### src/rtl/keypad_lock_sequencer.sv
// Sequencer between the 8-digit keypad checker and the door actuator:
// arms the checker, grants timed unlock on success, enforces lockout after repeated failures.
module keypad_lock_sequencer #(
   parameter int MAX_FAILS      = 3,
   parameter int UNLOCK_CYCLES  = 500,
   parameter int LOCKOUT_CYCLES = 1000,
   parameter int TIMER_W        = 16
) (
   input  logic       clk,
   input  logic       reset,
   input  logic       door_status_correct,
   input  logic       door_status_incorrect,
   input  logic       cancel,
   input  logic       admin_clear,
   output logic       keypad_reset,
   output logic       unlock,
   output logic       lockout,
   output logic [3:0] fail_count,
   output logic [7:0] lockout_events
);

   // state      | meaning
   // ST_ARM     | checker held in reset for one cycle before accepting digits
   // ST_LISTEN  | checker running, waiting for correct/incorrect/cancel
   // ST_UNLOCK  | door enabled for UNLOCK_CYCLES, checker held in reset
   // ST_LOCKOUT | keypad ignored for LOCKOUT_CYCLES or until admin_clear
   typedef enum logic [1:0] {ST_ARM, ST_LISTEN, ST_UNLOCK, ST_LOCKOUT} state_t;

   localparam logic [TIMER_W-1:0] UNLOCK_LOAD  = TIMER_W'(UNLOCK_CYCLES - 1);
   localparam logic [TIMER_W-1:0] LOCKOUT_LOAD = TIMER_W'(LOCKOUT_CYCLES - 1);
   localparam logic [4:0]         MAX_FAILS_W  = 5'(MAX_FAILS);

   state_t               state_q, state_d;
   logic [TIMER_W-1:0]   timer_q, timer_d;
   logic [3:0]           fail_count_q, fail_count_d;
   logic [7:0]           lockout_events_q, lockout_events_d;
   logic                 keypad_reset_q, keypad_reset_d;
   logic                 unlock_q, unlock_d;
   logic                 lockout_q, lockout_d;
   logic                 last_fail;

   assign last_fail = (({1'b0, fail_count_q} + 5'd1) == MAX_FAILS_W);

   always_comb begin
      state_d          = state_q;
      timer_d          = timer_q;
      fail_count_d     = fail_count_q;
      lockout_events_d = lockout_events_q;
      case (state_q)
         ST_ARM: state_d = ST_LISTEN;
         ST_LISTEN: begin
            if (door_status_correct) begin
               state_d      = ST_UNLOCK;
               timer_d      = UNLOCK_LOAD;
               fail_count_d = 4'd0;
            end else if (door_status_incorrect) begin
               if (last_fail) begin
                  state_d      = ST_LOCKOUT;
                  timer_d      = LOCKOUT_LOAD;
                  fail_count_d = 4'd0;
                  if (lockout_events_q != 8'hFF) lockout_events_d = lockout_events_q + 8'd1;
               end else begin
                  state_d      = ST_ARM;
                  fail_count_d = fail_count_q + 4'd1;
               end
            end else if (cancel) begin
               state_d = ST_ARM;
            end
         end
         ST_UNLOCK: begin
            if (timer_q == '0) state_d = ST_ARM;
            else               timer_d = timer_q - 1'b1;
         end
         ST_LOCKOUT: begin
            if (timer_q == '0 || admin_clear) state_d = ST_ARM;
            else                              timer_d = timer_q - 1'b1;
         end
         default: state_d = ST_ARM;
      endcase
      // Outputs are registered alongside the state so they carry no input paths.
      keypad_reset_d = (state_d != ST_LISTEN);
      unlock_d       = (state_d == ST_UNLOCK);
      lockout_d      = (state_d == ST_LOCKOUT);
   end

   always_ff @(posedge clk or negedge reset) begin
      if (!reset) begin
         state_q          <= ST_ARM;
         timer_q          <= '0;
         fail_count_q     <= 4'd0;
         lockout_events_q <= 8'd0;
         keypad_reset_q   <= 1'b1;
         unlock_q         <= 1'b0;
         lockout_q        <= 1'b0;
      end else begin
         state_q          <= state_d;
         timer_q          <= timer_d;
         fail_count_q     <= fail_count_d;
         lockout_events_q <= lockout_events_d;
         keypad_reset_q   <= keypad_reset_d;
         unlock_q         <= unlock_d;
         lockout_q        <= lockout_d;
      end
   end

   assign keypad_reset   = keypad_reset_q;
   assign unlock         = unlock_q;
   assign lockout        = lockout_q;
   assign fail_count     = fail_count_q;
   assign lockout_events = lockout_events_q;

endmodule

### config.mk
export PLATFORM = ihp-sg13g2
export DESIGN_NAME = keypad_lock_sequencer
export DESIGN_NICKNAME = d
export VERILOG_FILES = /design/src/rtl/keypad_lock_sequencer.sv
export SDC_FILE = /design/constraint.sdc
export NUM_CORES = 1
export LEC_CHECK = 0
export ABC_CLOCK_PERIOD_IN_PS = 1500
export BUFFER_PORTS_ARGS = -buffer_cell sg13g2_buf_1
export CAP_MARGIN = 20
export CELL_PAD_IN_SITES_DETAIL_PLACEMENT = 0
export CELL_PAD_IN_SITES_GLOBAL_PLACEMENT = 1
export CORE_MARGIN = 22
export CORE_UTILIZATION = 46
export DETAILED_ROUTE_END_ITERATION = 7
export HOLD_SLACK_MARGIN = 0.03
export PLACE_DENSITY_LB_ADDON = 0.25
export SLEW_MARGIN = 10
export SYNTH_ARGS = -nofsm -noshare
export SYNTH_HDL_FRONTEND = slang
export SYNTH_SLANG_ARGS = --single-unit
### constraint.sdc
create_clock -name clk -period 1.5 [get_ports clk]
set_input_delay 0.3 -clock clk [delete_from_list [all_inputs] [get_ports clk]]
set_output_delay 0.3 -clock clk [all_outputs]
set_load 0.005 [all_outputs]
== Word level (Yosys, flattened, before mapping) ==
Index checks and enable logic that the tools add are counted.

* Bits in registers: 33
* Input port bits: 6
* Output and inout port bits: 15
* Word-level logic and storage cells: 48

* Add/sub/neg operators: 4
* Eq/ne operators: 12
* Muxes and demuxes: 16
* Bitwise logic cells: 1
* Reduce and logical (&&, ||, !) cells: 8

{| class="wikitable"
|+ Operator list
! cell !! count
|-
| $mux 16 || 5
|-
| $pmux 16 s3 || 1
|-
| $logic_not 16->1 || 1
|-
| $sub 16x1->16 const B || 1
|-
| $mux 2 || 6
|-
| $mux 4 || 3
|-
| $reduce_and 5->1 || 2
|-
| $add 8x1->8 const B || 1
|-
| $eq 2x2->1 const B || 4
|-
| $ne 8x8->1 const B || 1
|-
| $pmux 2 s4 || 1
|-
| $ne 3x3->1 const B || 2
|-
| $add 4x1->5 const B || 1
|-
| $eq 5x2->1 const B || 1
|-
| $add 4x1->4 const B || 1
|-
| $ne 2x2->1 const B || 2
|-
| $reduce_bool 3->1 || 1
|-
| $eq 2x1->1 const B || 1
|-
| $logic_not 2->1 || 1
|-
| $ne 2x1->1 const B || 1
|-
| $reduce_and 2->1 || 1
|-
| $reduce_bool 2->1 || 1
|-
| $logic_or 1x1->1 || 1
|-
| $not 1->1 || 1
|}

== Longest topological paths before layout ==
Gate-level depths: netlist of run 1.

* Depth in word-level cells: 7
* Gate-level depth with buffers: 7
* Mapped depth without buffers: 5

== Worst setup path after synthesis of run 1 ==
No wires, ideal clock.

* Path kind: input-to-reg
* From: in door_status_incorrect
* To: reg timer_q[1]
* Arrival time: 1058 ps
* Required time: 1373 ps
* Path slack: 314 ps
* Stages on the path: 6
* Path buffers: 1
* Cell sequence: nand3b_1 o21ai_1 a221oi_1 buf_4 a21o_1 o21ai_1

* Cells in the longest elaborated chain, start to end: 2

{| class="wikitable"
|+ Ends and longest elaborated chain
! element !! RTL line !! RTL
|-
| start: declaration || 12 || <nowiki>input logic door_status_incorrect,</nowiki>
|-
| $ne 3x3->1 (no line) || -- ||
|-
| $reduce_and 5->1 (no line) || -- ||
|-
| end signal: assignment || 97 || <nowiki>timer_q <= timer_d;</nowiki>
|-
| end: declaration || 34 || <nowiki>logic [TIMER_W-1:0] timer_q, timer_d;</nowiki>
|}

No other way between the ends.
A chain may end at the register's enable or synchronous reset.

== Final worst setup path of run 1 ==
* From: reg timer_q[12]
* To: reg timer_q[0]

* Cells in the longest elaborated chain, start to end: 4
* Elaborated cells between the ends (all ways): 5
* Those cells by class: eq/ne (2); reduce/logical (3)

{| class="wikitable"
|+ Ends and longest elaborated chain
! element !! RTL line !! RTL
|-
| $logic_not 16->1 * || 71, 75 ||
|-
| $logic_or 1x1->1 || 75 || <nowiki>if (timer_q == '0 || admin_clear) state_d = ST_ARM;</nowiki>
|-
| $ne 2x2->1 (no line) || -- ||
|-
| $reduce_and 5->1 (no line) * || -- ||
|}

Mark *: on every way between the ends. The rest lies on a longest branch, timed or not.

==> results of run 1 <==
-- metal layers --
layer | vias up | routed length (um) | GRT usage [%]
Metal5 | - | 0 | 0
Metal1 | 813 | - | -
Metal2 | 693 | 3032 | 13.08
Metal4 | 0 | 103 | 0
Metal3 | 26 | 2496 | 8.147
-- sequential cells by signal (all words and copies together) (netlist names) --
signal	count
lockout	1
unlock	1
state_q	2
keypad_reset	1
lockout_events	8
fail_count	4
timer_q	16
-- per-stage QoR --
step / cell area (sq um) / total power, mW
after floorplan: 3199 / 1.625
after global placement: 3407 / 1.706
after detailed placement: 3407 / 1.719
after CTS: 3576 / 2.182
after global routing: 3576 / 2.271
final: 3576 / 2.170
-- power groups by stage --
stage | Combinational (mW) | Clock, mW | Sequential, mW
6_report | 0.260 | 0.459 | 1.45
3_5_place_dp | 0.257 | 0 | 1.46
3_3_place_gp | 0.247 | 0 | 1.46
4_1_cts | 0.259 | 0.474 | 1.45
5_1_grt | 0.302 | 0.506 | 1.46
2_1_floorplan | 0.181 | 0 | 1.44
-- layout make-up --
class,count,area (sq um),area share (%)
multi-input cells,142,1415,39.57
repair buffers,38,277.6,7.763
clock inverters,7,38.10,1.065
flip-flops and latches,33,1617,45.21
inverters,18,97.98,2.740
clock buffers,9,130.6,3.653
-- kinds of logic (layout without fill, tap and decap cells) --
family	after synthesis	count (layout)	share of synthesized area, %
AND/OR/NAND/NOR	80	80	23.20
flip-flops	33	33	50.54
multiplexers	2	2	1.134
buffers and inverters	24	72	5.219
AO/OA/AOI/OAI	55	55	17.64
XOR/XNOR	5	5	2.269
-- worst paths after layout --
| kind | to | depth (start not counted) | slack (ns) |
|---|---|---|---|
| max in group asynchronous | timer_q[0]$_DFFE_PN0P_ | 3 | 0.77 |
| setup reg to reg | timer_q[0]$_DFFE_PN0P_ | 6 | 0.18 |
| setup / recovery | timer_q[0]$_DFFE_PN0P_ | 6 | 0.18 |
| hold / removal | timer_q[9]$_DFFE_PN0P_ | 2 | 0.30 |
| hold reg to reg | timer_q[9]$_DFFE_PN0P_ | 2 | 0.30 |
| min in group asynchronous | fail_count[1]$_DFFE_PN0P_ | 1 | 0.39 |
-- synth_stat cells, types with 5 or more instances --
library cell,number
dfrbpq_1,33
o21ai_1,27
nand2_1,19
inv_1,18
nor2_1,14
nor3_1,11
a21oi_1,10
a21o_1,8
nand3_1,8
or2_1,6
a22oi_1,5
nand2b_1,5
-- worst reg2reg max path: stages, from the launching register on --
cell and delay, ns:
dfrbpq_1 0.21, nor4_1 0.28, a221oi_1 0.16, a221oi_1 0.16
buf_1 0.20, inv_1 0.08, mux2_1 0.12
==> impl_metrics.env, run 1 <==
export IMPL_critPathKind="register to register"
export IMPL_fin_crit_ns=1.324
export IMPL_hp_start="timer_q[9]$_DFFE_PN0P_"
export IMPL_core_area_sq_um=6592
export IMPL_viasPerCell=6.202
export IMPL_route_detailed_drc=0
export IMPL_fin_util_pct=54.25
export IMPL_critPathSlowestCell="nor4_1"
export IMPL_dp_cells=231
export IMPL_final_cell_mix="buf_1 (37), dfrbpq_1 (33), o21ai_1 (27), inv_1 (25), nand2_1 (19)"
export IMPL_finClkSkew_ns=0.005398
export IMPL_worstHoldPathType="register to register"
export IMPL_place_congestion=0.4926
export IMPL_ios=21
export IMPL_clkTransAtPathRegs_ns=0.04
export IMPL_slew_viol_final=0
export IMPL_fmax_mhz=755.2
export IMPL_cts_setup_buffers=0
export IMPL_synthDistinctLibCells=31
export IMPL_swShare_pct=21.28
export IMPL_stdcell_count=247
export IMPL_post_route_period_util_pct=88.28
export IMPL_drv_fanout=0
export IMPL_tightest_slew_ns=0.3561
export IMPL_cp_num_buf_inv=2
export IMPL_setup_total_negative_slack_ns=0
export IMPL_clock_root_buffer="buf_4"
export IMPL_port_buffers=20
export IMPL_clock_sinks=33
export IMPL_setup_violations=0
export IMPL_dr_pass1_iters=4
export IMPL_wire_per_inst_um=22.80
export IMPL_grt_pass1_vias=1532
export IMPL_grt_usage_pct=5.153
export IMPL_cts_tree="done"
export IMPL_grt_pass1_wl_um=9057
export IMPL_critPathRequiredTime_ns=1.61
export IMPL_fp_row_count=21
export IMPL_drt_iter0_drc=108
export IMPL_dieWidth_um=127.4
export IMPL_ys_seq_area_share_pct=50.54
export IMPL_synth_seq_cells=33
export IMPL_layout_setup_ws_ns=0.1758
export IMPL_slowest_delay_ns=0.28
export IMPL_comb_power_share_pct=12.0
export IMPL_grt_max_degree=9
export IMPL_hold_viol=0
export IMPL_intPower_mw=1.708
export IMPL_slew_headroom_pct=85.80
export IMPL_rsz0062_at_grt="no"
export IMPL_ant_nets=0
export IMPL_clk_path_buf_depth=2
export IMPL_tap_cells=0
export IMPL_synthTopCellsByArea="dfrbpq_1 (51%), o21ai_1 (7.7%), nand2_1 (4.3%)"
export IMPL_clk_latency_ns=0.23
export IMPL_hold_ws_ns=0.3021
export IMPL_diodes=0
export IMPL_initial_utilization_pct=48.53
export IMPL_endpoint_kind="register"
export IMPL_drv_cap=0
export IMPL_synthCells=199
export IMPL_nNetsFinal=248
export IMPL_worstPathMaxFanout=7
export IMPL_pwr_share_clk_pct=21.1
export IMPL_antenna_found_initial=0
export IMPL_synth_nets=205
export IMPL_cp_top_family="compound AO/OA/AOI/OAI gates"
export IMPL_grt_overflow=0
export IMPL_syn_cell_area_sq_um=3199
export IMPL_p_per_area_nw_per_um2=606.9
export IMPL_outcome="finished clean"
export IMPL_avgSynthCellArea_sq_um=16.07
export IMPL_synth_top_area_cell="dfrbpq_1"
export IMPL_fillers=375
export IMPL_postCtsHoldBufs=0
export IMPL_power_frac_seq_pct=66.9
export IMPL_crit_top_cell="a221oi_1"
export IMPL_p_leak_nw=202.7
export IMPL_area_growth_pct=11.80
export IMPL_cp_cell_sequence="nor4_1, a221oi_1, a221oi_1, buf_1, inv_1, mux2_1"
export IMPL_reg2reg_from="timer_q[12]$_DFFE_PN0P_"
export IMPL_cts_made_buffers=9
export IMPL_drive_gt1_share_pct=6.073
export IMPL_layout_commonest_cell="buf_1"
export IMPL_vias=1532
export IMPL_worstPathArrival_ns=1.43
export IMPL_startpoint="timer_q[12]$_DFFE_PN0P_"
export IMPL_dpl_hpwl_um=4195
export IMPL_fp_dieH_um=127.4
export IMPL_yosys_area_top_type_share_pct=50.54
export IMPL_start_kind="register"
export IMPL_ir_worst_vdd_uv=2615
export IMPL_die_area_sq_um=16230
export IMPL_cts_max_level=3
export IMPL_yosys_warnings=1
export IMPL_wl_um=5632
export IMPL_ys_flop_type="dfrbpq_1"
export IMPL_cts_resized=0
export IMPL_power_switching_mw=0.4619
export IMPL_pre_cts_ws_ns=0.1359
No activity file was read; power rests on OpenSTA's default activity.
==> inputs of run 2 (changes only) <==
Settings changed: PLACE_DENSITY from default to 0.88, PLACE_DENSITY_LB_ADDON 0.25 to default.
==> impl_metrics.env, run 2 (synthesis gave the netlist of run 1 again) <==
export IMPL_cts_made_buffers=9
export IMPL_fp_row_count=21
export IMPL_cts_setup_buffers=0
export IMPL_dp_cells=232
export IMPL_startpoint="timer_q[1]$_DFFE_PN0P_"
export IMPL_worstPathMaxFanout=8
export IMPL_wire_per_inst_um=21.88
export IMPL_place_congestion=0.5257
export IMPL_area_growth_pct=12.08
export IMPL_dr_pass1_iters=4
export IMPL_grt_max_degree=9
export IMPL_hold_viol=0
export IMPL_drive_gt1_share_pct=6.452
export IMPL_wirelength_metal2_um=2843
export IMPL_setup_violations=0
export IMPL_slowest_delay_ns=0.24
export IMPL_wl_um=5425
export IMPL_fp_dieH_um=127.4
export IMPL_final_cell_mix="buf_1 (37), dfrbpq_1 (33), o21ai_1 (27), inv_1 (25), nand2_1 (19)"
export IMPL_viasPerCell=6.113
export IMPL_fin_crit_ns=1.379
export IMPL_clk_latency_ns=0.23
export IMPL_die_area_sq_um=16230
export IMPL_dr_wl_metal4_um=76
export IMPL_stdcell_count=248
export IMPL_post_route_period_util_pct=91.92
export IMPL_regMostFlops="timer_q"
export IMPL_slew_viol_final=0
export IMPL_hp_start="lockout_events[4]$_DFFE_PN0P_"
export IMPL_diodes=0
export IMPL_core_area_sq_um=6592
export IMPL_cp_top_family="simple AND/OR/NAND/NOR gates"
export IMPL_cp_num_buf_inv=2
export IMPL_largest_reg_flops=16
export IMPL_fillers=383
export IMPL_slew_headroom_pct=87.11
export IMPL_grt_pass1_wl_um=8841
export IMPL_rsz0062_at_grt="no"
export IMPL_fmax_mhz=725.2
export IMPL_p_per_area_nw_per_um2=602.1
export IMPL_cp_cell_sequence="nor4_2, nand3_1, a221oi_1, buf_2, buf_1, a21oi_2, o21ai_1"
export IMPL_vias=1516
export IMPL_critPathKind="register to register"
export IMPL_clock_root_buffer="buf_4"
export IMPL_dpl_hpwl_um=4096
export IMPL_clk_path_buf_depth=2
export IMPL_p_leak_nw=202.5
export IMPL_layout_commonest_cell="buf_1"
export IMPL_route_detailed_drc=0
export IMPL_tightest_slew_ns=0.3232
export IMPL_ir_worst_vdd_uv=5803
export IMPL_cts_tree="done"
export IMPL_clkTransAtPathRegs_ns=0.04
export IMPL_pre_cts_ws_ns=0.1219
export IMPL_nNetsFinal=249
export IMPL_reg2reg_from="timer_q[1]$_DFFE_PN0P_"
export IMPL_layout_setup_ws_ns=0.1211
export IMPL_grt_pass1_vias=1548
export IMPL_ios=21
export IMPL_grt_usage_pct=5.058
export IMPL_finClkSkew_ns=0.006329
export IMPL_postCtsHoldBufs=0
export IMPL_cts_resized=0
export IMPL_drv_fanout=0
export IMPL_grt_overflow=0
export IMPL_outcome="finished clean"
export IMPL_start_kind="register"
export IMPL_worstPathArrival_ns=1.48
export IMPL_endpoint_kind="register"
export IMPL_cts_max_level=3
export IMPL_drv_cap=0
export IMPL_setup_total_negative_slack_ns=0
export IMPL_tap_cells=0
export IMPL_wl_metal3_um=2505
export IMPL_drt_iter0_drc=87
export IMPL_port_buffers=20
export IMPL_antenna_found_initial=0
export IMPL_worstHoldPathType="register to register"
export IMPL_critPathSlowestCell="nor4_2"
export IMPL_clock_sinks=33
export IMPL_critPathRequiredTime_ns=1.60
export IMPL_dieWidth_um=127.4
export IMPL_ant_nets=0
export IMPL_initial_utilization_pct=48.53
run 2: cell count changes in the layout (fill, tap and decap cells not counted):
cell / change
buf_2: +1
run 2: cell type report:
cell class | instances | area (sq um) | share of cell area, %
inverters | 18 | 97.98 | 2.733
repair buffers | 39 | 286.7 | 7.996
clock inverters | 7 | 38.10 | 1.063
flip-flops and latches | 33 | 1617 | 45.09
clock buffers | 9 | 130.6 | 3.644
multi-input cells | 142 | 1415 | 39.47
run 2: worst paths after layout:
path                       cells past startpoint  slack [ns]                             to
hold reg to reg                                1        0.30  lockout_events[4]$_DFFE_PN0P_
min in group asynchronous                      1        0.38  lockout_events[3]$_DFFE_PN0P_
max in group asynchronous                      2        0.83           state_q[1]$_DFF_PN0_
hold / removal                                 1        0.30  lockout_events[4]$_DFFE_PN0P_
setup / recovery                               7        0.12        timer_q[11]$_DFFE_PN0P_
setup reg to reg                               7        0.12        timer_q[11]$_DFFE_PN0P_
run 2: power by group:
group | switching, mW | internal (mW) | total (mW)
logic | 0.139 | 0.113 | 0.251
registers | 0.0950 | 1.36 | 1.45
clock network | 0.222 | 0.233 | 0.455
total | 0.456 | 1.70 | 2.16
run 2: through the flow:
step                power [mW]  util (%)  hold WS (ns)  area (sq um)
detailed placement       1.711     51.83        0.2897          3417
floorplan                1.625         -        0.2674          3199
finish                   2.159     54.39        0.2994          3585
global route             2.260     54.39        0.3155          3585
CTS                      2.173     54.39        0.3020          3585
global placement         1.709     51.83        0.2875          3417
run 2: layer usage:
layer / up-vias / global-route usage, % / part of all wire [%]
Metal1: 814 / - / -
Metal2: 685 / 11.76 / 52
Metal3: 17 / 8.812 / 46
Metal4: 0 / 0 / 1.4
Metal5: - / 0 / 0
==> inputs of run 3 (changes only) <==
Settings changed: SETUP_SLACK_MARGIN from default to 0.15.
==> impl_metrics.env, run 3 (synthesis gave the netlist of run 1 again) <==
export IMPL_regMostFlops="timer_q"
export IMPL_die_area_sq_um=16230
export IMPL_outcome="finished clean"
export IMPL_ant_nets=0
export IMPL_dr_pass1_iters=4
export IMPL_final_cell_mix="buf_1 (40), dfrbpq_1 (29), o21ai_1 (27), inv_1 (25), nand2_1 (19)"
export IMPL_clk_path_buf_depth=2
export IMPL_hold_viol=0
export IMPL_rsz0062_at_grt="yes"
export IMPL_grt_pass1_vias=1552
export IMPL_setup_total_negative_slack_ns=0
export IMPL_start_kind="register"
export IMPL_postCtsHoldBufs=0
export IMPL_drv_cap=0
export IMPL_cts_made_buffers=9
export IMPL_clkTransAtPathRegs_ns=0.04
export IMPL_ir_worst_vdd_uv=5803
export IMPL_power_frac_seq_pct=67.0
export IMPL_finClkSkew_ns=0.005536
export IMPL_setup_violations=0
export IMPL_r2r_setup_slack_ns=0.20
export IMPL_p_per_area_nw_per_um2=599.1
export IMPL_layout_commonest_cell="buf_1"
export IMPL_pwr_share_clk_pct=20.9
export IMPL_diodes=0
export IMPL_vias=1544
export IMPL_drive_gt1_share_pct=8.696
export IMPL_tightest_slew_ns=0.3065
export IMPL_dpl_hpwl_um=4096
export IMPL_intPower_mw=1.715
export IMPL_clock_sinks=33
export IMPL_p_leak_nw=199.9
export IMPL_critPathKind="register to register"
export IMPL_worstPathArrival_ns=1.40
export IMPL_dieWidth_um=127.4
export IMPL_fp_dieH_um=127.4
export IMPL_worstHoldPathType="register to register"
export IMPL_grt_max_degree=9
export IMPL_core_area_sq_um=6592
export IMPL_wl_um=5540
export IMPL_clock_root_buffer="buf_4"
export IMPL_grt_overflow=0
export IMPL_power_switching_mw=0.4607
export IMPL_route_detailed_drc=0
export IMPL_ios=21
export IMPL_port_buffers=20
export IMPL_cts_tree="done"
export IMPL_fp_row_count=21
export IMPL_tap_cells=0
export IMPL_fmax_mhz=770.2
export IMPL_nNetsFinal=254
export IMPL_fin_crit_ns=1.298
export IMPL_area_growth_pct=13.56
export IMPL_viasPerCell=6.103
export IMPL_place_congestion=0.5257
export IMPL_wire_per_inst_um=21.90
export IMPL_grt_usage_pct=5.064
export IMPL_post_route_period_util_pct=86.56
export IMPL_cts_max_level=3
export IMPL_drt_iter0_drc=69
export IMPL_worstPathMaxFanout=6
export IMPL_initial_utilization_pct=48.53
export IMPL_clk_latency_ns=0.23
export IMPL_fin_util_pct=55.11
export IMPL_largest_reg_flops=16
export IMPL_comb_power_share_pct=12.1
export IMPL_endpoint_kind="register"
export IMPL_antenna_found_initial=0
export IMPL_slew_headroom_pct=87.77
export IMPL_critPathRequiredTime_ns=1.60
export IMPL_slew_viol_final=0
export IMPL_drv_fanout=0
export IMPL_grt_pass1_wl_um=8856
export IMPL_swShare_pct=21.17
-- run 3: power by group through the flow --
stage | registers, mW | logic, mW | clock network (mW)
4_1_cts | 1.45 | 0.251 | 0.471
5_1_grt | 1.47 | 0.298 | 0.511
2_1_floorplan | 1.44 | 0.181 | 0
3_3_place_gp | 1.46 | 0.248 | 0
3_5_place_dp | 1.46 | 0.248 | 0
6_report | 1.46 | 0.264 | 0.455
-- run 3: per-stage QoR --
step                      total power [mW]  setup slack, ns  std cells  cell area [sq um]  hold WS (ns)
after detailed placement             1.711           0.1219        232               3417        0.2897
after floorplan                      1.625           0.3143        199               3199        0.2674
final                                2.176           0.2016        253               3632        0.2935
after global placement               1.709           0.1646        232               3417        0.2875
after global routing                 2.282           0.1234        253               3632        0.3155
after CTS                            2.173           0.1754        248               3585        0.3020
-- run 3: worst paths after layout --
check,cells after the start,startpoint,to
max,7,timer_q[1]$_DFFE_PN0P_,timer_q[11]$_DFFE_PN0P_
min,1,timer_q[7]$_DFFE_PN0P_,timer_q[7]$_DFFE_PN0P_
max reg2reg,7,timer_q[1]$_DFFE_PN0P_,timer_q[11]$_DFFE_PN0P_
min reg2reg,1,timer_q[7]$_DFFE_PN0P_,timer_q[7]$_DFFE_PN0P_
max in group asynchronous,2,reset,state_q[1]$_DFF_PN0_
min in group asynchronous,1,reset,lockout_events[3]$_DFFE_PN0P_
-- run 3: critical path, stage by stage (launching register included) --
cell and delay (ns):
dfrbpq_1 0.23, nor4_2 0.19, nand3_1 0.18, a221oi_1 0.21, buf_2 0.15, buf_2 0.09, a21oi_2 0.03, o21ai_1 0.09
-- run 3: metal layers --
metal   part of all wire [%]  wire length [um]  up-vias  global-route usage (%)
Metal5                     0                 0        -                       0
Metal4                   1.7                95        0                       0
Metal3                    46              2545       21                   8.835
Metal2                    52              2899      698                   11.76
Metal1                     -                 -      825                       -
-- run 3: layout make-up --
type,instances,area [sq um]
inverter,18,97.98
clock inverter,7,38.10
fill,381,2959
clock buffer,9,130.6
timing repair buffer,44,326.6
sequential,33,1624
multi-input combinational,142,1415
-- run 3: what timing repair did --
action	CTS	global route
setup endpoints to repair	1	8
resized for setup	0	5
endpoints found under the hold margin	0	0
setup buffers	0	5
pin swaps	1	6
